<file path="config.mk">
export PLATFORM = asap7
export DESIGN_NAME = mips_multicycle_controller
export DESIGN_NICKNAME = d
export VERILOG_FILES = /design/src/rtl/mips_ctrl_pkg.sv /design/src/rtl/mips_ctrl_decode.sv /design/src/rtl/mips_multicycle_controller.sv
export SDC_FILE = /design/constraint.sdc
export NUM_CORES = 1
export LEC_CHECK = 0
export BUFFER_PORTS_ARGS = -buffer_cell BUFx2_ASAP7_75t_R
export CORE_UTILIZATION = 25
export CORNER = BC
export DETAILED_ROUTE_END_ITERATION = 6
export GPL_ROUTABILITY_DRIVEN = 0
export PLACE_DENSITY = 0.41
export SYNTH_ARGS = -nofsm -noshare
export SYNTH_HDL_FRONTEND = slang
export SYNTH_SLANG_ARGS = --single-unit
</file>
<file path="constraint.sdc">
# times in ps, capacitances in fF
create_clock -name clk -period 277 [get_ports clk]
set_input_delay 0 -clock clk [delete_from_list [all_inputs] [get_ports clk]]
set_output_delay 0 -clock clk [all_outputs]
set_load 2 [all_outputs]
</file>
<file path="src/rtl/mips_ctrl_pkg.sv">
// Shared types and encodings for the multicycle MIPS control path:
// FSM states, instruction classes, opcode/funct values and datapath select codes.
package mips_ctrl_pkg;

    typedef enum logic [3:0] {
        FETCH,
        DECODE,
        EXEC_R,
        EXEC_I,
        WB_ALU,
        MEM_ADDR,
        MEM_RD,
        WB_MEM,
        MEM_WR,
        BRANCH,
        JUMP
    } state_t;

    typedef enum logic [3:0] {
        CLS_R,
        CLS_JR,
        CLS_LW,
        CLS_SW,
        CLS_BEQ,
        CLS_BNE,
        CLS_ADDI,
        CLS_J,
        CLS_JAL,
        CLS_NONE
    } instCls_t;

    localparam logic [5:0] OP_RTYPE = 6'h00;
    localparam logic [5:0] OP_J     = 6'h02;
    localparam logic [5:0] OP_JAL   = 6'h03;
    localparam logic [5:0] OP_BEQ   = 6'h04;
    localparam logic [5:0] OP_BNE   = 6'h05;
    localparam logic [5:0] OP_ADDI  = 6'h08;
    localparam logic [5:0] OP_LW    = 6'h23;
    localparam logic [5:0] OP_SW    = 6'h2B;

    localparam logic [5:0] FN_JR    = 6'h08;
    localparam logic [5:0] FN_ADD   = 6'h20;
    localparam logic [5:0] FN_SUB   = 6'h22;
    localparam logic [5:0] FN_AND   = 6'h24;
    localparam logic [5:0] FN_OR    = 6'h25;
    localparam logic [5:0] FN_SLT   = 6'h2A;

    localparam logic [1:0] PCSRC_PC4    = 2'd0;
    localparam logic [1:0] PCSRC_BRANCH = 2'd1;
    localparam logic [1:0] PCSRC_JUMP   = 2'd2;
    localparam logic [1:0] PCSRC_REG    = 2'd3;

    localparam logic [1:0] REGDST_RT    = 2'd0;
    localparam logic [1:0] REGDST_RD    = 2'd1;
    localparam logic [1:0] REGDST_R31   = 2'd2;

    localparam logic [1:0] REGSRC_PC4   = 2'd0;
    localparam logic [1:0] REGSRC_MEM   = 2'd1;
    localparam logic [1:0] REGSRC_ALU   = 2'd2;

    localparam logic [1:0] ALUOP_ADD    = 2'd0;
    localparam logic [1:0] ALUOP_SUB    = 2'd1;
    localparam logic [1:0] ALUOP_FUNCT  = 2'd2;

    function automatic logic functSupported(input logic [5:0] fn);
        return fn inside {FN_ADD, FN_SUB, FN_AND, FN_OR, FN_SLT};
    endfunction

endpackage

</file>
<file path="src/rtl/mips_ctrl_decode.sv">
// Combinational instruction classifier: maps opcode/funct to an instruction
// class, whether the opcode is supported, and whether the R-type funct is an ALU op.
module mips_ctrl_decode
    import mips_ctrl_pkg::*;
(
    input  logic [5:0] opcode,
    input  logic [5:0] funct,
    output instCls_t   instCls,
    output logic       opLegal,
    output logic       functLegal
);

    always_comb begin
        instCls    = CLS_NONE;
        opLegal    = 1'b1;
        functLegal = functSupported(funct);
        case (opcode)
            OP_RTYPE: instCls = (funct == FN_JR) ? CLS_JR : CLS_R;
            OP_LW:    instCls = CLS_LW;
            OP_SW:    instCls = CLS_SW;
            OP_BEQ:   instCls = CLS_BEQ;
            OP_BNE:   instCls = CLS_BNE;
            OP_ADDI:  instCls = CLS_ADDI;
            OP_J:     instCls = CLS_J;
            OP_JAL:   instCls = CLS_JAL;
            default:  opLegal = 1'b0;
        endcase
    end

endmodule

</file>
<file path="src/rtl/mips_multicycle_controller.sv">
// Multicycle MIPS control FSM: sequences fetch/decode/execute/memory/writeback,
// drives all datapath selects and strobes, counts retired instructions.
module mips_multicycle_controller
    import mips_ctrl_pkg::*;
#(
    parameter int unsigned CNT_W = 32
) (
    input  logic             clk,
    input  logic             rst,
    input  logic [5:0]       opcode,
    input  logic [5:0]       funct,
    input  logic             zero,
    input  logic             memReady,
    output logic             memReq,
    output logic             irWrite,
    output logic             pcWrite,
    output logic [1:0]       pcSrc,
    output logic [1:0]       regDst,
    output logic [1:0]       regSrc,
    output logic             ALUSrc,
    output logic [1:0]       ALUOp,
    output logic             regWrite,
    output logic             memWrite,
    output logic [CNT_W-1:0] retired,
    output logic             illegal
);

    state_t   state, nextState;
    instCls_t decCls, curCls;
    logic     opLegal, functLegal, functOk;
    logic     retire, flagIllegal;

    mips_ctrl_decode uDecode (
        .opcode     (opcode),
        .funct      (funct),
        .instCls    (decCls),
        .opLegal    (opLegal),
        .functLegal (functLegal)
    );

    always_ff @(posedge clk or posedge rst) begin
        if (rst) begin
            state <= FETCH;
        end else begin
            state <= nextState;
        end
    end

    // Class is captured in DECODE so later states do not depend on the IR staying put.
    always_ff @(posedge clk or posedge rst) begin
        if (rst) begin
            curCls  <= CLS_NONE;
            functOk <= 1'b0;
        end else if (state == DECODE) begin
            curCls  <= decCls;
            functOk <= functLegal;
        end
    end

    always_ff @(posedge clk or posedge rst) begin
        if (rst) begin
            retired <= '0;
            illegal <= 1'b0;
        end else begin
            if (retire) begin
                retired <= retired + CNT_W'(1);
            end
            if (flagIllegal) begin
                illegal <= 1'b1;
            end
        end
    end

    always_comb begin
        nextState   = state;
        retire      = 1'b0;
        flagIllegal = 1'b0;
        case (state)
            FETCH: begin
                if (memReady) nextState = DECODE;
            end
            DECODE: begin
                if (!opLegal) begin
                    flagIllegal = 1'b1;
                    nextState   = FETCH;
                end else begin
                    case (decCls)
                        CLS_R:                  nextState = EXEC_R;
                        CLS_ADDI:               nextState = EXEC_I;
                        CLS_LW, CLS_SW:         nextState = MEM_ADDR;
                        CLS_BEQ, CLS_BNE:       nextState = BRANCH;
                        CLS_J, CLS_JAL, CLS_JR: nextState = JUMP;
                        default:                nextState = FETCH;
                    endcase
                end
            end
            EXEC_R: begin
                if (functOk) begin
                    nextState = WB_ALU;
                end else begin
                    flagIllegal = 1'b1;
                    nextState   = FETCH;
                end
            end
            EXEC_I:   nextState = WB_ALU;
            MEM_ADDR: nextState = (curCls == CLS_LW) ? MEM_RD : MEM_WR;
            MEM_RD: begin
                if (memReady) nextState = WB_MEM;
            end
            MEM_WR: begin
                if (memReady) begin
                    nextState = FETCH;
                    retire    = 1'b1;
                end
            end
            WB_ALU, WB_MEM, BRANCH, JUMP: begin
                nextState = FETCH;
                retire    = 1'b1;
            end
            default: nextState = FETCH;
        endcase
    end

    // Everything is forced idle while rst is high, including the FETCH request.
    always_comb begin
        memReq   = 1'b0;
        irWrite  = 1'b0;
        pcWrite  = 1'b0;
        pcSrc    = PCSRC_PC4;
        regDst   = REGDST_RT;
        regSrc   = REGSRC_PC4;
        ALUSrc   = 1'b0;
        ALUOp    = ALUOP_ADD;
        regWrite = 1'b0;
        memWrite = 1'b0;
        if (!rst) begin
            case (state)
                FETCH: begin
                    memReq  = 1'b1;
                    irWrite = memReady;
                    pcWrite = memReady;
                end
                EXEC_R: begin
                    ALUOp  = ALUOP_FUNCT;
                    regDst = REGDST_RD;
                end
                EXEC_I: begin
                    ALUSrc = 1'b1;
                end
                WB_ALU: begin
                    regWrite = 1'b1;
                    regSrc   = REGSRC_ALU;
                    if (curCls == CLS_R) begin
                        regDst = REGDST_RD;
                        ALUOp  = ALUOP_FUNCT;
                    end else begin
                        ALUSrc = 1'b1;
                    end
                end
                MEM_ADDR: begin
                    ALUSrc = 1'b1;
                end
                MEM_RD: begin
                    memReq = 1'b1;
                    ALUSrc = 1'b1;
                end
                WB_MEM: begin
                    regWrite = 1'b1;
                    regSrc   = REGSRC_MEM;
                end
                MEM_WR: begin
                    memReq   = 1'b1;
                    ALUSrc   = 1'b1;
                    memWrite = memReady;
                end
                BRANCH: begin
                    ALUOp   = ALUOP_SUB;
                    pcSrc   = PCSRC_BRANCH;
                    pcWrite = (curCls == CLS_BNE) ? !zero : zero;
                end
                JUMP: begin
                    pcWrite = 1'b1;
                    if (curCls == CLS_JR) begin
                        pcSrc = PCSRC_REG;
                    end else begin
                        pcSrc = PCSRC_JUMP;
                        if (curCls == CLS_JAL) begin
                            regWrite = 1'b1;
                            regDst   = REGDST_R31;
                        end
                    end
                end
                default: ;
            endcase
        end
    end

endmodule

</file>
# Word level (Yosys, flattened, before mapping)
# Memories as Yosys holds them, arrays and structs flattened.
# Index checks and enable logic that the tools add are counted.
# W data, S select, Z words.
# word_totals
mem_count,1
mem_bits_ro,64
regBits,42
input_bits,16
wordCells,92
output_inout_bits,47
# memory_table
memory,depth,word_bits,read_ports,rd_clocked_by_memory_dff,wr,line,text
(no name shown),16,4,1,0,0,mips_multicycle_controller.sv:87,case (decCls)
# op_classes
n_reduce_logical,11
add_sub_neg,1
n_eq_ne,30
muxes,44
# ops
cell,n
$eq A6 B6 Y1 const B,7
$add A32 B1 Y32 const B,1
$pmux W4 S8,1
$pmux W4 S7,1
$eq A4 B3 Y1 const B,5
$mux W1,20
$mux W4,5
$eq A4 B4 Y1 const B,4
$mux W2,7
$eq A4 B2 Y1 const B,3
$eq A6 B2 Y1 const B,2
$eq A6 B3 Y1 const B,2
$eq A6 B4 Y1 const B,2
$pmux W2 S3,2
$eq A4 B1 Y1 const B,2
$logic_not A4 Y1,2
$pmux W1 S2,4
$pmux W2 S2,2
$reduce_or A4 Y1,2
$reduce_or A8 Y1,1
$logic_not A6 Y1,1
$ne A2 B2 Y1 const B,3
$reduce_bool A5 Y1,1
$mux W3,1
5 further kinds,5

# Longest topological paths before layout
# Gate-level depths: netlist of run 1.
# An unclocked memory read counts as a cell.
# logic_depth
depth_word,6
mapped_depth,9
ltp_nobuf,6

# Modules after synthesis
# A second synthesis of run 1 with hierarchy kept.
# hier_totals
hier_cells,316
hier_area_um2,42.267
# modules_own_cells
module,cells_per_inst,n_inst,area_each_um2
mips_multicycle_controller,273,1,38.331
mips_ctrl_decode,43,1,3.937

# Least setup slack after synthesis of run 1
# No wires, ideal clock.
# synth_timing
path_kind,reg2reg
start,register retired[8]
end,register retired[30]
slack_ps,42.4
period_less_slack_ps,234.6
required_ps,262.3
arrival_time_ps,220.0
path_stages_with_launch,7
path_cell_list,DFFASRHQNx1 OR4x1 OR5x1 OR5x1 OR3x1 OR3x1 XNOR2x2
# synth_between
elab_chain_len,1
# synth_rtl
item,line,text
start: declaration,mips_multicycle_controller.sv:24,"output logic [CNT_W-1:0] retired,"
start signal: assignment,mips_multicycle_controller.sv:66,retired <= retired + CNT_W'(1);
$add A32 B1 Y32,mips_multicycle_controller.sv:66,
# Every way passes these cells.
# A chain may end at the register's enable or synchronous reset.

# Worst setup path after layout of run 1
# layout_timing
start,register state[0]
end,register retired[20]
# layout_between
elab_chain_len,3
word_cells_on_any_way,7
classes_between,eq/ne: 5; mux: 1; reduce/logical: 1
# layout_rtl
item,line,text
start: declaration,mips_multicycle_controller.sv:28,"state_t state, nextState;"
start signal: assignment,mips_multicycle_controller.sv:45,state <= nextState;
$eq A4 B3 Y1 or $eq A4 B4 Y1 (tied branches),mips_multicycle_controller.sv:78,case (state)
$reduce_or A4 Y1,mips_multicycle_controller.sv:78,
$pmux W1 S2 *,mips_multicycle_controller.sv:78,
# Mark *: on every way between the ends. The rest lies on a longest branch, timed or not.

==> metrics.txt, run 1 <==
outcome finished, final reports clean; CTS sink count 42; Die H 14.6 um; register bit total from synthesis 42; vias 3009; peak supply drop 3.69 mV; Psw 336 uW; Comb pwr share 42.8%; crit-path cells NAND2x2 -> NOR2x1 -> OA33x2 -> OR4x1 -> BUFx3 -> OR3x1 -> XNOR2x1; DRT Pass-1 Iters 4; RR Startpoint state[0]; H-tree levels 2; Final ANT Viol Nets 0; Avg Inst Size Synth 0.137 um2; post-synthesis sequential area ratio 40.2%; vias per cell 5.97; Pleak 0.0291 uW; max_slew headroom 73.6%; WP data arrival 285 ps; global-route wire length before repair 1430 um; worst clock skew 2.72 ps; Critical Path Stages 7; vias in the first global route 2877; layout cell share with drive strength beyond 1 37.1%; final WL 898 um; drt wl/cell 1.78 um; Max clock buf depth 2; register area 15.9 um2; YS warnings 1; CP Class register to register; Tightest Hold Check Type input port to register; n_diodes 0; R2R cell count 7; DP Wirelength 702 um; CP top delay family simple AND/OR/NAND/NOR gates; Die ar. 213 um2; area of the multi-input gates 19.7 um2; CP Buf/Inv Count 1; Fin. Hold Viols 0; Worst-path clk slew 19 ps; Inst Count DP 480; cell count after synthesis 289; final setup TNS 0 ps; slowest cell on the critical path DFFASRHQNx1; core outline area 156 um2; Cell Rows 46; Setup crit start kind register; Synth Cell Area 39.6 um2; post_cts resized 0; Post-CTS Repair Setup Buffers 0; number of I/O port buffers 62; minimum clock period after layout 254 ps; Max Cap Viol 0; RSZ-0062 raised after global routing no; Initial Utilization 25.5%; Tcrit/Tclk final 91.7%; # nets final 427; Critical Path End Type register; CP peak stage delay 69 ps; Tot GR Track Use 5.28%; Sw Share 37.4%; share of power burned in the clock network 18.5%; die span in x 14.6 um; Worst R2R Setup Slack 23 ps; Critical path origin state[0]; Yosys cell types 39; Final Slew Violations 0; Worst R2R End retired[20]; P&R area growth vs syn 27.0%; initial DRC count 75; crit path max fanout 9; # setup viols final 0; Clock Latency Late Sink 43 ps; Peak Freq 3940 MHz; Filler cells 766; Critical Path Sink retired[20]; Pint 563 uW; pin count of the biggest net entering global routing 46; Ports 63; Sequential Power Share 38.7%; Num CTS Buffers 5; Residual DRC 0; CTS tree built; Worst-Margin Slew 84.5 ps; Root Buffer Master BUFx4; pwr/cell area 17900 mW/mm2; WP data required 308 ps; grt total ovfl 0; Cell Count, Final, Fillers Out 504
layer usage:
metal,GRT usage [%],vias to the layer above,wire [um]
M1,-,1160,-
M2,11.2,1674,357
M3,11.0,135,445
M4,1.70,40,63
M5,1.79,0,32
M6,0,0,0
M7,0,-,0
kinds of logic (layout without fill, tap and decap cells):
logic type             Yosys count  in the layout  synth area share [%]
AND/OR/NAND/NOR                108            108                  25.9
AO/OA/AOI/OAI                   38             38                  11.6
flip-flops                      42             42                  40.2
buffers and inverters           70            152                  9.90
other                            1             42                 0.110
XOR/XNOR                        30             30                  12.4
tightest hold or removal path, cell delays in order:
cell	delay, ps
BUFx2	17
OR3x1	17
OA211x2	20
AOI21x1	6
flip-flops by register name (all words and copies together), names as in the netlist:
register  cells
retired      32
curCls        4
state         4
functOk       1
illegal       1
timing repair:
item / in CTS / in global routing
hold buffers: 16 / 0
endpoints found under the hold margin: 50 / 0
setup endpoints to repair: 0 / 0
cell usage after synthesis (all sizes together):
library cell / number / share of area [%]
OR5: 11 / 3.2
XOR2: 1 / 0.40
AO221: 2 / 0.74
INV: 57 / 6.5
OA22: 1 / 0.37
NOR2: 12 / 2.6
OR2: 7 / 1.5
AO33: 1 / 0.37
AND4: 4 / 1.0
AOI21: 3 / 0.88
AO21: 11 / 2.4
OA222: 1 / 0.44
OA211: 2 / 0.59
OA33: 1 / 0.37
AOI22: 1 / 0.37
OAI21: 5 / 1.5
OR4: 16 / 4.1
AND2: 10 / 2.5
NAND2: 12 / 2.8
OR3: 25 / 5.5
DFFASRHQN: 42 / 40
XNOR2: 29 / 12
AND5: 1 / 0.29
AOI211: 1 / 0.44
OA31: 2 / 1.1
OAI22: 1 / 0.37
OA21: 4 / 1.0
AND3: 10 / 2.2
TIEHI: 1 / 0.11
BUF: 13 / 3.3
AO32: 2 / 0.59
how the worst min path moves through the flow:
stage	from	end	depth (start not counted)
4_1_cts	memReady	state[2]	4
2_1_floorplan	funct[4]	functOk	2
6_report	opcode[3]	curCls[3]	4
5_1_grt	memReady	state[2]	4
3_3_place_gp	funct[4]	functOk	3
3_5_place_dp	funct[4]	functOk	3
power groups by stage:
| stage | logic (uW) | clock network [uW] | registers (uW) |
|---|---|---|---|
| final | 384 | 166 | 348 |
| after floorplan | 313 | 0 | 336 |
| after CTS | 389 | 173 | 348 |
| after global routing | 405 | 178 | 353 |
| after detailed placement | 377 | 0 | 355 |
| after global placement | 376 | 0 | 355 |
final cells by class:
cell class / count / share of cell area [%]
clock buffers: 7 / 1.83
clock inverters: 1 / 0.174
inverters: 57 / 5.16
multi-input cells: 176 / 39.2
flip-flops and latches: 42 / 31.6
well taps: 92 / 5.33
tie cells: 42 / 3.65
repair buffers: 87 / 13.0
layout by cell type (no fill, tap or decap), types with 11 or more instances in the layout:
master	Yosys	layout
BUFx2	7	78
OR4x1	16	16
DFFASRHQNx1	42	42
TIEHIx1	1	42
INVx1	53	53
AO21x1	11	11
XNOR2x2	23	23
OR5x1	11	11
NOR2x1	12	12
NAND2x1	11	11
OR3x1	25	25
metrics by stage:
step | utilization [%] | area (um2) | power [uW] | worst slack [ps] | hold WS (ps)
finish | 32.3 | 50.3 | 899 | 22.9 | 2.80
global route | 32.3 | 50.3 | 936 | 15.0 | 1.63
CTS | 32.3 | 50.3 | 910 | 24.3 | 1.82
detailed placement | 30.9 | 48.1 | 732 | 26.7 | 20.0
global placement | 30.9 | 48.1 | 731 | 28.2 | 20.1
floorplan | - | 41.4 | 650 | 42.4 | 5.04
Power figures use the tool's default switching activity.
==> inputs of run 2 (changes only) <==
- ABC_AREA: default -> 1
- clock period: 277 -> 310 ps (I/O delays scaled with it)
==> metrics.txt, run 2 <==
Tcrit/Tclk final 76.6%; Fin. Hold Viols 0; slowest cell on the critical path DFFASRHQNx1; CTS sink count 42; Cell Rows 48; DRT Pass-1 Iters 3; # setup viols final 0; WP data required 340 ps; Num CTS Buffers 5; CTS tree built; final WL 890 um; Final Hold Slack 1.03 ps; Synth Cell Area 43.8 um2; WP data arrival 267 ps; biggest regs retired: 32 flops, curCls: 4 flops, state: 4 flops; ys async rst share 100%; final setup TNS 0 ps; CP Class register to register; Pleak 0.0298 uW; Setup crit start kind register; Root Buffer Master BUFx4; crit-path cells INVx1 -> NOR2x1 -> OA21x2 -> NOR2x2 -> NAND2x2 -> BUFx3 -> NAND3x1 -> NOR2x1 -> XOR2x2; Max Cap Viol 0; Die H 15.2 um; R2R cell count 9; Ports 63; Critical Path End Type register; global-route wire length before repair 1480 um; Tot Pwr 712 uW; max_slew headroom 79.6%; n_diodes 0; Avg Inst Size Synth 0.129 um2; final core occ 31.9%; drt wl/cell 1.60 um; grt total ovfl 0; vias in the first global route 3078; Place WS 75.9 ps; worst clock skew 2.43 ps; Tightest Hold Check Type input port to register; die span in x 15.2 um; most frequent cells in the layout BUFx2, INVx1, NOR2x1, DFFASRHQNx1, TIEHIx1; RR Startpoint state[0]; Largest Register retired; Setup WS post-layout 72.4 ps; Worst R2R Setup Slack 72 ps; Yosys cell types 32; worst hold stages 6; pin count of the biggest net entering global routing 25; post_cts resized 0; Worst-Margin Slew 65.2 ps; Tot GR Track Use 4.99%; layout cell share with drive strength beyond 1 33.9%; minimum clock period after layout 238 ps; top-count cell post-synth INVx1; outcome finished, final reports clean; register bit total from synthesis 42; pwr/cell area 13100 mW/mm2; YS warnings 1; crit path max fanout 15; CP most frequent cell NOR2x1; Synth top area share 36.4%; peak supply drop 2.54 mV; core outline area 171 um2; Worst R2R End retired[25]; hold path start memReady; Filler cells 881; Final ANT Viol Nets 0; Worst-path clk slew 19 ps; # nets final 475; Largest register FFs 32; P&R area growth vs syn 24.2%; Residual DRC 0; cell count after synthesis 340; Initial Utilization 25.6%; Peak Freq 4210 MHz; number of I/O port buffers 62; Clock Latency Late Sink 42 ps; top_reg_cell synth DFFASRHQNx1; area leader, netlist DFFASRHQNx1; most common cell after layout, fill and taps aside BUFx2; vias 3041; Hold Path Sink state[0]; Die ar. 232 um2; RSZ-0062 raised after global routing no; Final Slew Violations 0; H-tree levels 2; Max clock buf depth 2; register area 15.9 um2; post-synthesis sequential area ratio 36.4%; DP Wirelength 748 um; vias per cell 5.47; initial DRC count 73; CP peak stage delay 53 ps; area of the multi-input gates 24.3 um2; top cells by count, synth INVx1, NOR2x1, DFFASRHQNx1; largest cells by area after synthesis DFFASRHQNx1, NOR2x1, XOR2x2
## run 2: cell count changes after synthesis, sizes merged, moves of 12 or more
cell,previous run,this run
NOR2,12,55
XNOR2,29,0
OR3,25,0
XOR2,1,26
NAND2,12,27
AND2,10,24
AND3,10,23
OR4,16,3
INV,57,69
NAND3,0,12
## run 2: final cells by class
| type | instances | area share, % |
|---|---|---|
| Timing Repair Buffer | 75 | 10.1 |
| Clock buffer | 8 | 1.82 |
| Tap cell | 96 | 5.15 |
| Multi-Input combinational cell | 224 | 44.6 |
| Tie cell | 42 | 3.38 |
| Sequential cell | 42 | 29.3 |
| Inverter | 69 | 5.66 |
## run 2: stage by stage
step	instance area [um2]	std cells
final	54.4	556
after global routing	54.4	556
after CTS	54.4	556
after detailed placement	52.7	538
after global placement	52.7	538
after floorplan	45.6	381
## run 2: how the worst max path moves through the flow
stage                     startpoint          end  slack [ps]  cells after the start
after floorplan           retired[5]  retired[25]         107                      8
after global placement      state[0]  retired[25]          77                      9
after detailed placement    state[0]  retired[25]          76                      9
after CTS                   state[0]  retired[25]          73                      9
after global routing        state[1]  retired[25]          64                      8
final                       state[0]  retired[25]          72                      9
## run 2: logic make-up after synthesis
logic type / share of synthesized area (%)
simple gates: 35.7
buf+inv: 8.16
flops: 36.4
compound gates: 10.2
xor+xnor: 9.59
other cells: 0.0999
## run 2: critical path: cells and delay by family, from the launching register on
family | cells | cell delay (ps)
and+or+nand+nor | 5 | 75
buffers and inverters | 2 | 43
AOI/OAI and AO/OA | 1 | 23
xor gates and xnor gates | 1 | 24
DFF | 1 | 53
## run 2: power breakdown
| group | leakage (uW) | switching (uW) | internal [uW] | total [uW] |
|---|---|---|---|---|
| registers | 0.00467 | 37.6 | 203 | 241 |
| clock network | 0.000805 | 67.2 | 78.9 | 146 |
| logic | 0.0243 | 189 | 136 | 325 |
## run 2: what timing repair did
item / CTS / global route
setup buffers: 0 / 0
hold buffers: 10 / 0
setup endpoints to repair: 0 / 0
endpoints found under the hold margin: 8 / 0
## run 2: per-layer routing
metal	vias to the layer above	GRT usage [%]	routed length [um]
M2	1664	11.0	383
M5	0	1.75	36
M3	97	10.1	425
M7	-	0	0
M1	1244	-	-
M6	0	0	0
M4	36	1.46	45
==> inputs of run 3 (changes only) <==
- ABC_AREA: 1 -> 0
- clock period: 310 -> 240 ps (I/O delays scaled with it)
==> metrics.txt, run 3 (synthesis results as in run 1) <==
DRT Pass-1 Iters 3; WP data arrival 267 ps; CP peak stage delay 51 ps; M3 usage 11.2%; Fin. Hold Viols 0; final WL 932 um; initial DRC count 66; Cell Rows 46; CTS tree built; Tightest Hold Check Type input port to register; vias 3144; most frequent cells in the layout BUFx2, INVx1, DFFASRHQNx1, TIEHIx1, OR3x1; CP Class register to register; pwr/cell area 21100 mW/mm2; peak supply drop 4.87 mV; vias per cell 6.06; outcome finished, final reports clean; slowest cell on the critical path DFFASRHQNx1; WP data required 273 ps; Largest register FFs 32; Largest Register retired; pin count of the biggest net entering global routing 46; Die ar. 213 um2; drt wl/cell 1.80 um; Critical Path End Type register; crit-path cells OR4x1 -> OR5x1 -> OR5x1 -> OR3x1 -> OR3x1 -> XNOR2x2; Worst-Margin Slew 104 ps; n_diodes 0; CTS sink count 42; Peak Freq 4280 MHz; max_slew headroom 67.6%; minimum clock period after layout 233 ps; die span in x 14.6 um; busiest layer in global routing M3; Tcrit/Tclk final 97.2%; Worst R2R Setup Slack 7 ps; Worst-path clk slew 20 ps; Root Buffer Master BUFx4; Initial Utilization 25.5%; global-route wire length before repair 1450 um; grt total ovfl 0; worst clock skew 2.73 ps; Max Cap Viol 0; layout cell share with drive strength beyond 1 39.8%; Ports 63; core outline area 156 um2; most common cell after layout, fill and taps aside BUFx2; Filler cells 783; number of I/O port buffers 62; Tot Pwr 1090 uW; # setup viols final 0; biggest regs retired: 32 flops, curCls: 4 flops, state: 4 flops; Die H 14.6 um; Tot GR Track Use 5.41%; M4 usage 2.36%; H-tree levels 2; Residual DRC 0; DP Wirelength 721 um; Final Hold Slack 1.33 ps; crit path max fanout 4; Setup crit start kind register; P&R area growth vs syn 30.9%; vias in the first global route 2935; Final Slew Violations 0; Num CTS Buffers 5; Max clock buf depth 2; # nets final 442; Global Route M2 Usage 10.9%; Clock Latency Late Sink 44 ps; Pleak 0.0309 uW; Final ANT Viol Nets 0
[run 3: changes by cell type in the layout (fill, tap and decap cells not counted), moves of 10 or more]
cell,change
INVx1,-12
NAND3x1,-11
NOR2x1,-41
XNOR2x2,+23
AND3x1,-15
XOR2x2,-23
NAND2x1,-12
OR3x1,+25
OR4x1,+13
BUFx3,+20
AND2x2,-16
OR5x1,+10
[run 3: critical path: cells and delay by family, from the launching register on]
family | cells | cell delay, ps
simple gates | 5 | 150
xor+xnor | 1 | 21
flops | 1 | 51
[run 3: layout make-up]
| cell class | count | area [um2] | share of cell area, % |
|---|---|---|---|
| Clock buffer | 7 | 0.919 | 1.77 |
| Clock inverter | 1 | 0.0875 | 0.169 |
| Inverter | 57 | 2.60 | 5.00 |
| Multi-Input combinational cell | 177 | 20.0 | 38.5 |
| Sequential cell | 42 | 15.9 | 30.7 |
| Tap cell | 92 | 2.68 | 5.17 |
| Tie cell | 42 | 1.84 | 3.54 |
| Timing Repair Buffer | 101 | 7.84 | 15.1 |
[run 3: stage by stage]
stage               TNS, ps  instances  area [um2]  setup WS [ps]  utilization [%]
global route         -0.450        519        51.9         -0.450             33.3
finish                    0        519        51.9           6.63             33.3
detailed placement        0        494        49.4           1.28             31.8
CTS                       0        516        51.6           1.48             33.2
floorplan                 0        330        41.4           5.36                -
global placement          0        494        49.4           1.73             31.8
[run 3: final timing paths]
kind	endpoint	cells past startpoint	from
hold / removal	curCls[2]	4	opcode[0]
hold reg to reg	retired[4]	1	retired[4]
setup reg to reg	retired[30]	6	retired[9]
max in group asynchronous	curCls[3]	4	rst
setup / recovery	retired[30]	6	retired[9]
min in group asynchronous	retired[19]	4	rst
[run 3: metal layers]
| metal | wire [um] | vias up |
|---|---|---|
| M4 | 71 | 38 |
| M2 | 358 | 1772 |
| M6 | 0 | 0 |
| M5 | 38 | 0 |
| M7 | 0 | - |
| M3 | 464 | 139 |
| M1 | - | 1195 |
[run 3: what timing repair did]
action	in CTS	in global routing
gates cloned	0	1
gates resized for setup	3	1
pin swaps	0	2
setup buffers	0	2
setup endpoints to repair	6	8
hold endpoints to repair	10	0
hold buffers	14	0
[run 3: report_power, final]
part           switching (uW)  internal [uW]
Combinational             249            268
Sequential               59.6            322
Clock                    95.1           99.4
